The PDK used here is ASAP7 with modified .lib files: the timing, capacitance and power values were changed, while the .lef, .gds and wire RC files are unchanged. All results below are for the modified .lib, and differ from what the original PDK gives.

==> config.mk <==
export PLATFORM = asap7
export DESIGN_NAME = video_memory_arbiter_flat
export DESIGN_NICKNAME = d
export VERILOG_FILES = /design/src/rtl/video_pkg.sv /design/src/rtl/video_memory_arbiter_if.sv /design/src/rtl/video_arb_starve_counter.sv /design/src/rtl/video_memory_arbiter.sv /design/src/flat_wrapper.sv
export SDC_FILE = /design/constraint.sdc
export NUM_CORES = 1
export LEC_CHECK = 0
export ABC_AREA = 1
export ABC_CLOCK_PERIOD_IN_PS = 260
export BC_NLDM_LIB_FILES = /design/modified/asap7sc7p5t_AO_RVT_FF_nldm_211120.lib /design/modified/asap7sc7p5t_INVBUF_RVT_FF_nldm_220122.lib /design/modified/asap7sc7p5t_OA_RVT_FF_nldm_211120.lib /design/modified/asap7sc7p5t_SIMPLE_RVT_FF_nldm_211120.lib /design/modified/asap7sc7p5t_SEQ_RVT_FF_nldm_220123.lib
export BUFFER_PORTS_ARGS = -buffer_cell BUFx4_ASAP7_75t_R
export CAP_MARGIN = 0
export CELL_PAD_IN_SITES_DETAIL_PLACEMENT = 1
export CELL_PAD_IN_SITES_GLOBAL_PLACEMENT = 1
export CORE_MARGIN = 0.75
export CORE_UTILIZATION = 25
export CORNER = BC
export DETAILED_ROUTE_END_ITERATION = 10
export GPL_ROUTABILITY_DRIVEN = 0
export PLACE_DENSITY = 0.89
export REMOVE_ABC_BUFFERS = 1
export SKIP_LAST_GASP = 1
export SYNTH_ARGS = -nofsm -noshare
export SYNTH_HDL_FRONTEND = slang
export SYNTH_SLANG_ARGS = --single-unit
export TNS_END_PERCENT = 5
==> constraint.sdc <==
# times in ps, capacitances in fF
create_clock -name clk -period 260 [get_ports clk]
set_input_delay 39 -clock clk [delete_from_list [all_inputs] [get_ports clk]]
set_output_delay 39 -clock clk [all_outputs]
set_load 2 [all_outputs]
==> src/rtl/video_pkg.sv <==
// Shared definitions for the video SRAM arbiter: slot-owner encodings and SRAM word geometry.
package video_pkg;

  localparam int unsigned SramDataWidth = 32;
  localparam int unsigned SramMaskWidth = 4;

  typedef enum logic [1:0] {
    SlotIdle,
    SlotVga,
    SlotCpu,
    SlotCpuAck
  } slot_e;

endpackage

==> src/rtl/video_memory_arbiter_if.sv <==
// Bundle of VGA fetch, Wishbone slave and SRAM macro signals around the video memory arbiter.
interface video_memory_arbiter_if #(
  parameter int unsigned ADDR_WIDTH = 9
);
  import video_pkg::*;

  logic                     vga_req;
  logic [ADDR_WIDTH-1:0]    vga_addr;
  logic                     vga_gnt;
  logic                     vga_rvalid;
  logic [SramDataWidth-1:0] vga_rdata;

  logic                     wb_cyc_i;
  logic                     wb_stb_i;
  logic                     wb_we_i;
  logic [SramMaskWidth-1:0] wb_sel_i;
  logic [ADDR_WIDTH-1:0]    wb_adr_i;
  logic [SramDataWidth-1:0] wb_dat_i;
  logic                     wb_ack_o;
  logic [SramDataWidth-1:0] wb_dat_o;

  logic                     sram_csb;
  logic                     sram_web;
  logic [SramMaskWidth-1:0] sram_wmask;
  logic [ADDR_WIDTH-1:0]    sram_addr;
  logic [SramDataWidth-1:0] sram_din;
  logic [SramDataWidth-1:0] sram_dout;

  // Arbiter side.
  modport slave (
    input  vga_req, vga_addr,
    output vga_gnt, vga_rvalid, vga_rdata,
    input  wb_cyc_i, wb_stb_i, wb_we_i, wb_sel_i, wb_adr_i, wb_dat_i,
    output wb_ack_o, wb_dat_o,
    output sram_csb, sram_web, sram_wmask, sram_addr, sram_din,
    input  sram_dout
  );

  // Requesters and SRAM macro side.
  modport master (
    output vga_req, vga_addr,
    input  vga_gnt, vga_rvalid, vga_rdata,
    output wb_cyc_i, wb_stb_i, wb_we_i, wb_sel_i, wb_adr_i, wb_dat_i,
    input  wb_ack_o, wb_dat_o,
    input  sram_csb, sram_web, sram_wmask, sram_addr, sram_din,
    output sram_dout
  );

endinterface

==> src/rtl/video_arb_starve_counter.sv <==
// Saturating count of VGA grants taken while a CPU access waits; built only with
// VIDEO_ARB_STARVE_GUARD_EN.
module video_arb_starve_counter #(
  parameter int unsigned BurstMax = 8
) (
  input  logic clk,
  input  logic rst_n,
  input  logic inc,
  input  logic clr,
  output logic at_max
);

  localparam int unsigned CntWidth = $clog2(BurstMax + 1);

  logic [CntWidth-1:0] cnt_q;

  assign at_max = (cnt_q == CntWidth'(BurstMax));

  always_ff @(posedge clk or negedge rst_n) begin
    if (!rst_n) begin
      cnt_q <= '0;
    end else if (clr) begin
      cnt_q <= '0;
    end else if (inc && !at_max) begin
      cnt_q <= cnt_q + 1'b1;
    end
  end

endmodule

==> src/rtl/video_memory_arbiter.sv <==
// Single-port video SRAM arbiter: VGA fetch has priority over Wishbone CPU access.
// Defining VIDEO_ARB_STARVE_GUARD_EN bounds CPU wait to VGA_BURST_MAX VGA grants.
module video_memory_arbiter
  import video_pkg::*;
#(
  parameter int unsigned ADDR_WIDTH    = 9,
  parameter int unsigned VGA_BURST_MAX = 8
) (
  input  logic                  clk,
  input  logic                  rst_n,
  video_memory_arbiter_if.slave bus
);

  slot_e                 state_q;
  slot_e                 slot;
  logic                  cpu_elig;
  logic                  force_cpu;
  logic [ADDR_WIDTH-1:0] slot_addr;
  logic                  rsp_valid_q;
  logic                  rsp_cpu_q;
  logic                  rsp_we_q;

  // A held classic-cycle strobe must not be granted again while its ack is out.
  assign cpu_elig = bus.wb_cyc_i & bus.wb_stb_i & (state_q != SlotCpuAck);

`ifdef VIDEO_ARB_STARVE_GUARD_EN
  logic guard_at_max;

  video_arb_starve_counter #(
    .BurstMax(VGA_BURST_MAX)
  ) u_starve_counter (
    .clk   (clk),
    .rst_n (rst_n),
    .inc   ((slot == SlotVga) & cpu_elig),
    .clr   ((slot == SlotCpu) | ~cpu_elig),
    .at_max(guard_at_max)
  );

  assign force_cpu = cpu_elig & guard_at_max;
`else
  logic unused_burst_max;
  assign unused_burst_max = ^VGA_BURST_MAX;
  assign force_cpu        = 1'b0;
`endif

  // Grants are gated by reset so the SRAM is deselected the moment reset asserts.
  always_comb begin
    slot = SlotIdle;
    if (rst_n) begin
      if (force_cpu) begin
        slot = SlotCpu;
      end else if (bus.vga_req) begin
        slot = SlotVga;
      end else if (cpu_elig) begin
        slot = SlotCpu;
      end
    end
  end

  always_ff @(posedge clk or negedge rst_n) begin
    if (!rst_n) begin
      state_q     <= SlotIdle;
      rsp_valid_q <= 1'b0;
      rsp_cpu_q   <= 1'b0;
      rsp_we_q    <= 1'b0;
    end else begin
      case (slot)
        SlotCpu: state_q <= SlotCpuAck;
        SlotVga: state_q <= SlotVga;
        default: state_q <= SlotIdle;
      endcase
      rsp_valid_q <= (slot != SlotIdle);
      rsp_cpu_q   <= (slot == SlotCpu);
      rsp_we_q    <= (slot == SlotCpu) & bus.wb_we_i;
    end
  end

  always_comb begin
    slot_addr      = '0;
    bus.vga_gnt    = 1'b0;
    bus.sram_csb   = 1'b1;
    // Write enable idles low once running; it only reads high while held in reset.
    bus.sram_web   = ~rst_n;
    bus.sram_wmask = '0;
    bus.sram_din   = '0;
    case (slot)
      SlotVga: begin
        bus.vga_gnt  = 1'b1;
        bus.sram_csb = 1'b0;
        bus.sram_web = 1'b1;
        slot_addr    = bus.vga_addr;
      end
      SlotCpu: begin
        bus.sram_csb   = 1'b0;
        bus.sram_web   = ~bus.wb_we_i;
        bus.sram_wmask = bus.wb_we_i ? bus.wb_sel_i : '0;
        bus.sram_din   = bus.wb_dat_i;
        slot_addr      = bus.wb_adr_i;
      end
      default: ;
    endcase
    bus.sram_addr = slot_addr;
  end

  always_comb begin
    bus.vga_rvalid = rsp_valid_q & ~rsp_cpu_q;
    bus.wb_ack_o   = rsp_valid_q & rsp_cpu_q;
    bus.vga_rdata  = bus.vga_rvalid ? bus.sram_dout : '0;
    bus.wb_dat_o   = (bus.wb_ack_o & ~rsp_we_q) ? bus.sram_dout : '0;
  end

endmodule

==> src/flat_wrapper.sv <==
// flat-port wrapper written by rule: the top's interface ports become plain ports
module video_memory_arbiter_flat import video_pkg::*;
#(
  parameter int unsigned ADDR_WIDTH    = 9,
  parameter int unsigned VGA_BURST_MAX = 8
)
  (clk, rst_n, bus_vga_req, bus_vga_addr, bus_vga_gnt, bus_vga_rvalid, bus_vga_rdata, bus_wb_cyc_i, bus_wb_stb_i, bus_wb_we_i, bus_wb_sel_i, bus_wb_adr_i, bus_wb_dat_i, bus_wb_ack_o, bus_wb_dat_o, bus_sram_csb, bus_sram_web, bus_sram_wmask, bus_sram_addr, bus_sram_din, bus_sram_dout);
  video_memory_arbiter_if #(.ADDR_WIDTH(ADDR_WIDTH)) bus_i ();
  input  logic clk;
  input  logic rst_n;
  input wire logic [$bits(bus_i.vga_req)-1:0] bus_vga_req;
  input wire logic [$bits(bus_i.vga_addr)-1:0] bus_vga_addr;
  output wire logic [$bits(bus_i.vga_gnt)-1:0] bus_vga_gnt;
  output wire logic [$bits(bus_i.vga_rvalid)-1:0] bus_vga_rvalid;
  output wire logic [$bits(bus_i.vga_rdata)-1:0] bus_vga_rdata;
  input wire logic [$bits(bus_i.wb_cyc_i)-1:0] bus_wb_cyc_i;
  input wire logic [$bits(bus_i.wb_stb_i)-1:0] bus_wb_stb_i;
  input wire logic [$bits(bus_i.wb_we_i)-1:0] bus_wb_we_i;
  input wire logic [$bits(bus_i.wb_sel_i)-1:0] bus_wb_sel_i;
  input wire logic [$bits(bus_i.wb_adr_i)-1:0] bus_wb_adr_i;
  input wire logic [$bits(bus_i.wb_dat_i)-1:0] bus_wb_dat_i;
  output wire logic [$bits(bus_i.wb_ack_o)-1:0] bus_wb_ack_o;
  output wire logic [$bits(bus_i.wb_dat_o)-1:0] bus_wb_dat_o;
  output wire logic [$bits(bus_i.sram_csb)-1:0] bus_sram_csb;
  output wire logic [$bits(bus_i.sram_web)-1:0] bus_sram_web;
  output wire logic [$bits(bus_i.sram_wmask)-1:0] bus_sram_wmask;
  output wire logic [$bits(bus_i.sram_addr)-1:0] bus_sram_addr;
  output wire logic [$bits(bus_i.sram_din)-1:0] bus_sram_din;
  input wire logic [$bits(bus_i.sram_dout)-1:0] bus_sram_dout;
  assign bus_i.vga_req = bus_vga_req;
  assign bus_i.vga_addr = bus_vga_addr;
  assign bus_vga_gnt = bus_i.vga_gnt;
  assign bus_vga_rvalid = bus_i.vga_rvalid;
  assign bus_vga_rdata = bus_i.vga_rdata;
  assign bus_i.wb_cyc_i = bus_wb_cyc_i;
  assign bus_i.wb_stb_i = bus_wb_stb_i;
  assign bus_i.wb_we_i = bus_wb_we_i;
  assign bus_i.wb_sel_i = bus_wb_sel_i;
  assign bus_i.wb_adr_i = bus_wb_adr_i;
  assign bus_i.wb_dat_i = bus_wb_dat_i;
  assign bus_wb_ack_o = bus_i.wb_ack_o;
  assign bus_wb_dat_o = bus_i.wb_dat_o;
  assign bus_sram_csb = bus_i.sram_csb;
  assign bus_sram_web = bus_i.sram_web;
  assign bus_sram_wmask = bus_i.sram_wmask;
  assign bus_sram_addr = bus_i.sram_addr;
  assign bus_sram_din = bus_i.sram_din;
  assign bus_i.sram_dout = bus_sram_dout;
  video_memory_arbiter #(.ADDR_WIDTH(ADDR_WIDTH), .VGA_BURST_MAX(VGA_BURST_MAX)) u_core (.clk(clk), .rst_n(rst_n), .bus(bus_i));
endmodule
==> asap7_excerpts/config.mk <==
# From asap7/config.mk (excerpt)
# A value set with ?= is a default, which the design's own settings replace.
export DONT_USE_CELLS          = *x1p*_ASAP7* *xp*_ASAP7*
export DONT_USE_CELLS          += SDF* ICG*
export IO_PLACER_H             ?= M4
export IO_PLACER_V             ?= M5
export MIN_ROUTING_LAYER       ?= M2
export MIN_CLK_ROUTING_LAYER   ?= M4
export MAX_ROUTING_LAYER       ?= M7
==> asap7_excerpts/tech.lef <==
# From asap7/lef/asap7_tech_1x_201209.lef (excerpt)
LAYER M2
  TYPE ROUTING ;
  DIRECTION HORIZONTAL ;
  WIDTH 0.018 ;
  PITCH 0.045 0.036 ;
END M2
LAYER M3
  TYPE ROUTING ;
  DIRECTION VERTICAL ;
  PITCH 0.036 ;
  WIDTH 0.018 ;
END M3
LAYER M4
  TYPE ROUTING ;
  DIRECTION HORIZONTAL ;
  PITCH 0.048 ;
  WIDTH 0.024 ;
END M4
LAYER M5
  TYPE ROUTING ;
  DIRECTION VERTICAL ;
  PITCH 0.048 ;
  WIDTH 0.024 ;
END M5
LAYER M6
  TYPE ROUTING ;
  DIRECTION HORIZONTAL ;
  PITCH 0.064 ;
  WIDTH 0.032 ;
END M6
LAYER M7
  TYPE ROUTING ;
  DIRECTION VERTICAL ;
  PITCH 0.064 ;
  WIDTH 0.032 ;
  TYPE ROUTING ;
  DIRECTION VERTICAL ;
END M7
# From asap7/lef/asap7sc7p5t_28_R_1x_220121a.lef (excerpt)
SITE asap7sc7p5t
  CLASS CORE ;
  SIZE 0.054 BY 0.270 ;
END asap7sc7p5t
==> asap7_excerpts/setRC.tcl <==
# From asap7/setRC.tcl (excerpt)
# Resistance in kohm and capacitance in fF, per um of wire. Final timing uses extracted values instead.
set_layer_rc -layer M2 -resistance 4.62311E-02 -capacitance 1.84542E-01
set_layer_rc -layer M3 -resistance 3.63251E-02 -capacitance 1.53955E-01
set_layer_rc -layer M4 -resistance 2.03083E-02 -capacitance 1.89434E-01
set_layer_rc -layer M5 -resistance 1.93005E-02 -capacitance 1.71593E-01
set_layer_rc -layer M6 -resistance 1.18619E-02 -capacitance 1.76146E-01
set_layer_rc -layer M7 -resistance 1.25311E-02 -capacitance 1.47030E-01
set_wire_rc -signal -resistance 3.23151E-02 -capacitance 1.73323E-01
set_wire_rc -clock -resistance 5.13971E-02 -capacitance 1.44549E-01
==> asap7_excerpts/modified/cells.lib <==
/* modified .lib (not the original values) */
/* An excerpt, not the whole library; the values are the modified ones that the flow read. It holds,
   for a selection of cell families, the type with the most instances after synthesis. Some cells of
   the worst setup path after synthesis are included. Some of that path's arcs have their delay
   table, with only the index points near the path's slews and loads. Further tables are examples,
   with their first few index points only. Units and nominal conditions, the same in each file, are
   given once. Other cells, attributes and tables are omitted. */
/* /design/modified/asap7sc7p5t_AO_RVT_FF_nldm_211120.lib (modified) */
library (asap7sc7p5t_AO_RVT_FF_nldm_211120) {
  delay_model : table_lookup;
  capacitive_load_unit (1,ff);
  leakage_power_unit : "1pW";
  time_unit : "1ps";
  voltage_unit : "1V";
  nom_voltage : 0.77;
  lu_table_template (delay_template_7x7_x1) {
    variable_1 : input_net_transition;
    variable_2 : total_output_net_capacitance;
  }
  cell (AOI211x1_ASAP7_75t_R) {
    area : 0.17496;
    pin (Y) {
      direction : output;
      function : "(!A1 * !B * !C) + (!A2 * !B * !C)";
      timing () {
        related_pin : "A2";
        timing_sense : negative_unate;
        timing_type : combinational;
        cell_fall (delay_template_7x7_x1) {
          index_1 ("10, 20");
          index_2 ("1.44, 2.88");
          values ( \
            "11.5444, 15.7492", \
            "13.6721, 17.9679" \
          );
        }
      }
    }
    pin (A1) {
      direction : input;
      capacitance : 0.815035;
    }
    pin (A2) {
      direction : input;
      capacitance : 0.88733;
    }
    pin (B) {
      direction : input;
      capacitance : 0.867815;
    }
    pin (C) {
      direction : input;
      capacitance : 0.943115;
    }
  }
  cell (AOI22x1_ASAP7_75t_R) {
    area : 0.1458;
    leakage_power () {
      value : 133.746;
    }
    pin (Y) {
      direction : output;
      function : "(!A1 * !B1) + (!A1 * !B2) + (!A2 * !B1) + (!A2 * !B2)";
    }
    pin (A1) {
      direction : input;
      capacitance : 1.06703;
    }
    pin (A2) {
      direction : input;
      capacitance : 1.18811;
    }
    pin (B1) {
      direction : input;
      capacitance : 0.981839;
    }
    pin (B2) {
      direction : input;
      capacitance : 1.11122;
    }
  }
}
/* /design/modified/asap7sc7p5t_INVBUF_RVT_FF_nldm_220122.lib (modified) */
library (asap7sc7p5t_INVBUF_RVT_FF_nldm_211120) {
  lu_table_template (delay_template_7x7_x1) {
    variable_1 : input_net_transition;
    variable_2 : total_output_net_capacitance;
  }
  power_lut_template (power_template_7x7_x1) {
    variable_1 : input_transition_time;
    variable_2 : total_output_net_capacitance;
  }
  cell (BUFx12f_ASAP7_75t_R) {
    area : 0.26244;
    leakage_power () {
      value : 370.521;
    }
    pin (Y) {
      direction : output;
      function : "A";
    }
    pin (A) {
      direction : input;
      capacitance : 2.65379;
    }
  }
  cell (BUFx6f_ASAP7_75t_R) {
    area : 0.1458;
    pin (Y) {
      direction : output;
      function : "A";
      timing () {
        related_pin : "A";
        timing_sense : positive_unate;
        timing_type : combinational;
        cell_fall (delay_template_7x7_x1) {
          index_1 ("10, 20");
          index_2 ("11.52, 23.04, 46.08");
          values ( \
            "13.6637, 17.3998, 24.5176", \
            "16.0122, 19.7462, 26.8829" \
          );
        }
      }
    }
    pin (A) {
      direction : input;
      capacitance : 1.35982;
    }
  }
  cell (INVx1_ASAP7_75t_R) {
    area : 0.04374;
    leakage_power () {
      value : 20.8744;
    }
    pin (Y) {
      direction : output;
      function : "!A";
      internal_power () {
        related_pin : "A";
        rise_power (power_template_7x7_x1) {
          index_1 ("5, 10, 20");
          index_2 ("0.72, 1.44");
          values ( \
            "0.257588, 0.265292", \
            "0.248013, 0.25265", \
            "0.251358, 0.253169" \
          );
        }
      }
    }
    pin (A) {
      direction : input;
      capacitance : 0.758925;
    }
  }
  cell (INVx3_ASAP7_75t_R) {
    area : 0.0729;
    pin (Y) {
      direction : output;
      function : "!A";
      timing () {
        related_pin : "A";
        timing_sense : negative_unate;
        timing_type : combinational;
        cell_rise (delay_template_7x7_x1) {
          index_1 ("20, 40, 80");
          index_2 ("1.44, 2.88");
          values ( \
            "6.2838, 8.23953", \
            "8.32777, 11.0151", \
            "11.246, 14.7904" \
          );
        }
      }
    }
    pin (A) {
      direction : input;
      capacitance : 2.17499;
    }
  }
}
/* /design/modified/asap7sc7p5t_SIMPLE_RVT_FF_nldm_211120.lib (modified) */
library (asap7sc7p5t_SIMPLE_RVT_FF_nldm_250407) {
  lu_table_template (delay_template_7x7) {
    variable_1 : input_net_transition;
    variable_2 : total_output_net_capacitance;
  }
  power_lut_template (power_template_7x7) {
    variable_1 : input_transition_time;
    variable_2 : total_output_net_capacitance;
  }
  cell (AND2x4_ASAP7_75t_R) {
    area : 0.1458;
    cell_leakage_power : 169.988;
    leakage_power () {
      value : 169.988;
    }
    pin (Y) {
      direction : output;
      function : "(A * B)";
      timing () {
        related_pin : "A";
        timing_sense : positive_unate;
        timing_type : combinational;
        cell_fall (delay_template_7x7) {
          index_1 ("5, 10");
          index_2 ("2.88, 5.76, 11.52");
          values ( \
            "15.6991, 18.1533, 22.3518", \
            "17.5674, 20.0222, 24.2231" \
          );
        }
      }
      internal_power () {
        related_pin : "B";
        rise_power (power_template_7x7) {
          index_1 ("5, 10");
          index_2 ("2.88, 5.76, 11.52");
          values ( \
            "1.02052, 1.05495, 1.08897", \
            "1.00545, 1.03839, 1.07369" \
          );
        }
      }
    }
    pin (A) {
      direction : input;
      capacitance : 1.3201;
    }
    pin (B) {
      direction : input;
      capacitance : 1.27214;
    }
  }
  cell (NAND2x1_ASAP7_75t_R) {
    area : 0.08748;
    cell_leakage_power : 64.2601;
    leakage_power () {
      value : 64.2601;
    }
    pin (Y) {
      direction : output;
      function : "(!A) + (!B)";
      timing () {
        related_pin : "A";
        timing_sense : negative_unate;
        timing_type : combinational;
        cell_rise (delay_template_7x7) {
          index_1 ("5, 10");
          index_2 ("0.72, 1.44, 2.88");
          values ( \
            "6.35905, 8.0009, 11.1924", \
            "7.70306, 9.35472, 12.568" \
          );
        }
      }
      internal_power () {
        related_pin : "B";
        rise_power (power_template_7x7) {
          index_1 ("5, 10");
          index_2 ("0.72, 1.44");
          values ( \
            "0.240863, 0.263341", \
            "0.219681, 0.239183" \
          );
        }
      }
    }
    pin (A) {
      direction : input;
      capacitance : 0.960292;
    }
    pin (B) {
      direction : input;
      capacitance : 0.961689;
    }
  }
  cell (TIEHIx1_ASAP7_75t_R) {
    area : 0.04374;
    cell_leakage_power : 1.02052;
    leakage_power () {
      value : 1.02052;
    }
    pin (H) {
      direction : output;
      function : "1";
    }
  }
}
/* /design/modified/asap7sc7p5t_SEQ_RVT_FF_nldm_220123.lib (modified) */
library (asap7sc7p5t_SEQ_RVT_FF_nldm_220123) {
  lu_table_template (delay_template_7x7) {
    variable_1 : input_net_transition;
    variable_2 : total_output_net_capacitance;
  }
  cell (DFFASRHQNx1_ASAP7_75t_R) {
    area : 0.37908;
    leakage_power () {
      value : 112.496;
    }
    pin (QN) {
      direction : output;
      function : "IQN";
      timing () {
        related_pin : "CLK";
        timing_sense : non_unate;
        timing_type : rising_edge;
        cell_fall (delay_template_7x7) {
          index_1 ("5, 10, 20");
          index_2 ("1.44, 2.88, 5.76");
          values ( \
            "37.6099, 43.4836, 52.4426", \
            "39.0394, 44.9139, 53.8702", \
            "41.6397, 47.5222, 56.4789" \
          );
        }
      }
    }
    pin (CLK) {
      direction : input;
      capacitance : 0.679255;
    }
    pin (D) {
      direction : input;
      capacitance : 0.841629;
    }
    pin (RESETN) {
      direction : input;
      capacitance : 1.08393;
    }
    pin (SETN) {
      direction : input;
      capacitance : 1.57202;
    }
    ff (IQN,IQNN) {
      clear : "!SETN";
      clocked_on : "CLK";
      next_state : "!D";
      preset : "!RESETN";
    }
  }
}
Results with the modified .lib:
==> Yosys cells after proc, flatten, opt, wreduce, memory -nomap -nowiden <==
Index checks and enable logic that the tools add are counted.
{ "word_totals": {"ff_bits": 5, "inputBits": 92, "output_inout_bits": 114, "wordCells": 32} }
{ "op_classes": {"n_eq_ne": 3, "n_mux": 13, "bitwise_logic": 10, "n_reduce_logical": 2} }
{ "op_table": {"columns": ["operator", "count"], "rows": [
  ["$mux W32", 3],
  ["$pmux W9 S2", 1],
  ["$mux W4", 2],
  ["$and A1 B1 Y1", 6],
  ["$mux W2", 3],
  ["$not A1 Y1", 4],
  ["$pmux W2 S2", 1],
  ["$eq A2 B1 Y1 const B", 1],
  ["$eq A2 B2 Y1 const B", 1],
  ["$mux W1", 2],
  ["$ne A2 B2 Y1 const B", 1],
  ["$pmux W1 S2", 1],
  ["$reduce_bool A2 Y1", 1],
  ["$reduce_or A2 Y1", 1]
]} }

==> Logic depth before layout (Yosys ltp) <==
{ "logic_depth": {"word_depth": 8, "mapped_depth": 8, "depth_no_buf": 7} }

==> Worst setup path after synthesis <==
OpenSTA, ideal clock, no wires.
{ "synth_path": {"path_type": "reg2out", "startpoint": "register, netlist name u_core.rsp_cpu_q", "endpoint": "output port bus_sram_din[15]", "t_arrival_ps": 109.9, "t_required_ps": 221.0, "slack_ps": 111.1, "path_stages_with_launch": 6, "path_buffers": 2, "cell_sequence": "DFFASRHQNx1 -> INVx3 -> AOI211x1 -> BUFx6f -> BUFx12f -> AND2x4"} }
{ "synth_rtl": {"columns": ["item", "line", "text"], "rows": [
  ["end, declared", "flat_wrapper.sv:28", "output wire logic [$bits(bus_i.sram_din)-1:0] bus_sram_din;"]
]} }

==> Worst setup path in the final report <==
{ "layout_path": {"startpoint": "register u_core.rsp_cpu_q", "endpoint": "output port bus_wb_dat_o[14]"} }
{ "layout_between": {"elab_chain_len": 3} }
{ "layout_lines": {"columns": ["item", "line", "text"], "rows": [
  ["start, declared", "video_memory_arbiter.sv:20", "logic rsp_cpu_q;"],
  ["start signal, assigned", "video_memory_arbiter.sv:73", "rsp_cpu_q <= (slot == SlotCpu);"],
  ["$and A1 B1 Y1", "video_memory_arbiter.sv:107", "bus.wb_ack_o = rsp_valid_q & rsp_cpu_q;"],
  ["$and A1 B1 Y1", "video_memory_arbiter.sv:109", "bus.wb_dat_o = (bus.wb_ack_o & ~rsp_we_q) ? bus.sram_dout : '0;"],
  ["$mux W32", "video_memory_arbiter.sv:109", null],
  ["end, declared", "flat_wrapper.sv:23", "output wire logic [$bits(bus_i.wb_dat_o)-1:0] bus_wb_dat_o;"]
]} }
No other way between the ends.

==> Cells and area after synthesis, for the excerpt's cell types <==
{ "synth_cells_by_type": {"columns": ["lib_cell", "count", "total_area_um2"], "rows": [
  ["INVx1", 42, 1.837],
  ["NAND2x1", 39, 3.412],
  ["INVx3", 32, 2.333],
  ["AND2x4", 16, 2.333],
  ["AOI22x1", 9, 1.312],
  ["BUFx12f", 6, 1.575],
  ["DFFASRHQNx1", 3, 1.137],
  ["AOI211x1", 1, 0.175],
  ["BUFx6f", 1, 0.146],
  ["TIEHIx1", 1, 0.044],
  ["types not in the excerpt (10)", 76, 8.515],
  ["total", 226, 22.818]
]} }

==> Slew, load and delay along the worst setup path after synthesis <==
OpenSTA, ideal clock, no wires.
{ "synth_launch": {"path_type": "reg2out", "launch_clk_at_ps": 0.0} }
{ "synth_path_arcs": {"columns": ["lib_cell", "arc", "edge_in_out", "input_transition_ps", "load_cap_fF", "cell_delay_ps", "t_out_ps"], "rows": [
  ["DFFASRHQNx1", "CLK->QN", "rise->fall", 0.0, 3.11, 42.8, 42.8],
  ["INVx3", "A->Y", "fall->rise", 26.0, 2.85, 9.0, 51.8],
  ["AOI211x1", "A2->Y", "rise->fall", 10.8, 1.94, 13.2, 65.0],
  ["BUFx6f", "A->Y", "fall->fall", 19.7, 12.80, 16.3, 81.3],
  ["BUFx12f", "A->Y", "fall->fall", 11.2, 12.94, 12.6, 93.9],
  ["AND2x4", "A->Y", "fall->fall", 7.8, 2.00, 16.0, 109.9]
]} }
{ "synth_path_end": {"t_arrival_ps": 109.9, "t_required_ps": 221.0, "slack_ps": 111.1} }

Results with the modified .lib:
==> impl_metrics.env <==
export IMPL_status="completed"
export IMPL_synth_area_um2=22.8
export IMPL_grt_pass1_wl_um=1290
export IMPL_ios=206
export IMPL_min_path_type="input pin to async pin"
export IMPL_wirelength_um=813
export IMPL_clk_pin_slew_ps=6
export IMPL_grt_usage_pct=8.23
export IMPL_finish_utilization_pct=49.3
export IMPL_initial_utilization_pct=25.4
export IMPL_dpl_hpwl_um=755
export IMPL_ant_nets=0
export IMPL_synth_cells=226
export IMPL_cp_end_kind="output pin"
export IMPL_cap_violations=0
export IMPL_grt_pass1_vias=2641
export IMPL_synth_top_cell_area_share_pct=20.4
export IMPL_firstDrtPassIters=3
export IMPL_finalNetCount=519
export IMPL_tightest_slew_ps=114
export IMPL_finalCritPeriodShare_pct=83.6
export IMPL_vias=2423
export IMPL_p_total_w=0.000186
export IMPL_cp_max_fo=32
export IMPL_ys_ff_latch=3
export IMPL_die_w_um=11.1
export IMPL_port_buffers=205
export IMPL_yosys_warnings=1
export IMPL_setup_viol=0
export IMPL_multiInputGateArea_um2=14.3
export IMPL_dieHeight_um=11.1
export IMPL_ys_seq_area_share_pct=4.98
export IMPL_finalHoldViolations=0
export IMPL_cts_buffers=3
export IMPL_slew_headroom_pct=64.3
export IMPL_syn_area_per_cell_um2=0.101
export IMPL_ctsResizeCount=0
export IMPL_n_antenna_cell=0
export IMPL_grt_max_degree=48
export IMPL_rsz0062_at_grt="false"
export IMPL_clock_fmax_mhz=4600
export IMPL_fin_skew_ps=0.715
export IMPL_cts_tree="done"
export IMPL_crit_type="flop to output pin"
export IMPL_powerDensity_mw_per_mm2=4190
export IMPL_clk_path_buf_depth=2
export IMPL_drt_iter0_drc=22
export IMPL_peakVddDrop_uv=998
export IMPL_min_period_ps=217
export IMPL_core_um2=89.8
export IMPL_fillers=704
export IMPL_drc=0
export IMPL_worstPathRequired_ps=221
export IMPL_crit_arrival_ps=178
export IMPL_vias_per_cell=4.89
export IMPL_synth_area_leaders="NAND2x2 (20%), NAND2x1 (15%), AND2x4 (10%)"
export IMPL_fp_row_count=35
export IMPL_cts_htree_levels=1
export IMPL_ctsRootBufferMaster="BUFx2"
export IMPL_cts_sinks=3
export IMPL_maxSlewViolCount=0
export IMPL_static_leakage_power_nw=27.6
export IMPL_wl_per_cell_um=1.64
export IMPL_ys_types=20
export IMPL_holdBufCountCts=0
export IMPL_syn_to_final_growth_pct=93.9
export IMPL_gr_total_overflow=0
export IMPL_startpoint_type="flop"
export IMPL_clock_latency_ps=20
export IMPL_yosysTopAreaCell="NAND2x2"
export IMPL_cts_setup_buffers=0
export IMPL_dieArea_um2=122
export IMPL_drive_gt1_share_pct=76.1
export IMPL_regArea_um2=1.14
## logic make-up after synthesis
family	Yosys count	synth area share, %
other	1	0.192
buffers and inverters	103	32.2
AOI/OAI and AO/OA	12	8.05
and+or+nand+nor	107	54.6
DFF	3	4.98
## power by group
part           internal, W  switching (W)  leakage (nW)
Sequential       0.0000108    0.000000598         0.186
Clock            0.0000205      0.0000107         0.139
Combinational    0.0000809      0.0000619          27.3
## critical path, cell delays in order, from the launching register on
cell and delay, ps:
DFFASRHQNx1 44, INVx3 8, NAND2x2 9, INVx4 5, NAND2x2 8, INVx5 20
NAND2x2 19, INVx3 5, BUFx4 14
## metrics by stage
step	hold slack, ps	setup slack, ps	setup TNS [ps]	instances	instance area (um2)
final	15.7	42.7	0	496	44.2
after global routing	14.3	33.4	0	496	44.2
after CTS	15.1	49.1	0	496	44.2
after detailed placement	36.8	71.1	0	492	43.9
after global placement	36.2	73.2	0	492	43.9
after floorplan	23.3	-40.0	-1511	215	20.7
## routing by layer
layer	wire, um	track usage [%]
M2	270	15.3
M6	0	0
M4	177	8.03
M7	0	0
M5	36	2.05
M3	328	15.3
## Yosys cell counts (all sizes together)
cell type,n
INV,90
NAND2,71
AND2,32
BUF,13
AOI22,9
NAND3,4
DFFASRHQN,3
AO31,1
AOI211,1
AOI21,1
TIEHI,1
## flip-flops by register name, summed over array words and instances, names as in the netlist
signal              cells
u_core.rsp_we_q         1
u_core.rsp_cpu_q        1
u_core.rsp_valid_q      1
## layout by cell type, fill, tap and decap left out
cell           n
INVx4          1
AOI211x1       1
INVx5          1
AOI22x1        9
AOI21x1        1
NAND2x1       39
NAND2x2       32
INVx1         42
AO31x2         1
AND2x4        16
AND2x2        16
NAND3x1        4
INVx2         14
BUFx2          3
DFFASRHQNx1    3
BUFx4        205
BUFx6f         1
INVx3         32
TIEHIx1        3
BUFx3          2
## cell type report
type                            count  share of cell area [%]
Tap cell                           70                    4.61
Clock buffer                        4                   0.692
Timing Repair Buffer              207                    47.8
Multi-Input combinational cell    119                    32.3
Sequential cell                     3                    2.57
Inverter                           90                    11.7
Tie cell                            3                   0.297
## path summary, 6_finish.rpt
path / endpoint / start / slack [ps] / cells past startpoint
worst max-delay path: bus_wb_dat_o[14] / u_core.rsp_cpu_q / 43 / 8
worst min-delay path: u_core.rsp_cpu_q / rst_n / 16 / 1
worst max register to register: u_core.rsp_we_q / u_core.rsp_cpu_q / 141 / 5
worst min register to register: u_core.rsp_valid_q / u_core.rsp_valid_q / 57 / 3
max in group asynchronous: u_core.rsp_valid_q / rst_n / 234 / 1
min in group clk: u_core.rsp_we_q / bus_wb_we_i / 40 / 3
Note: power is estimated with default switching activity, not from simulation.
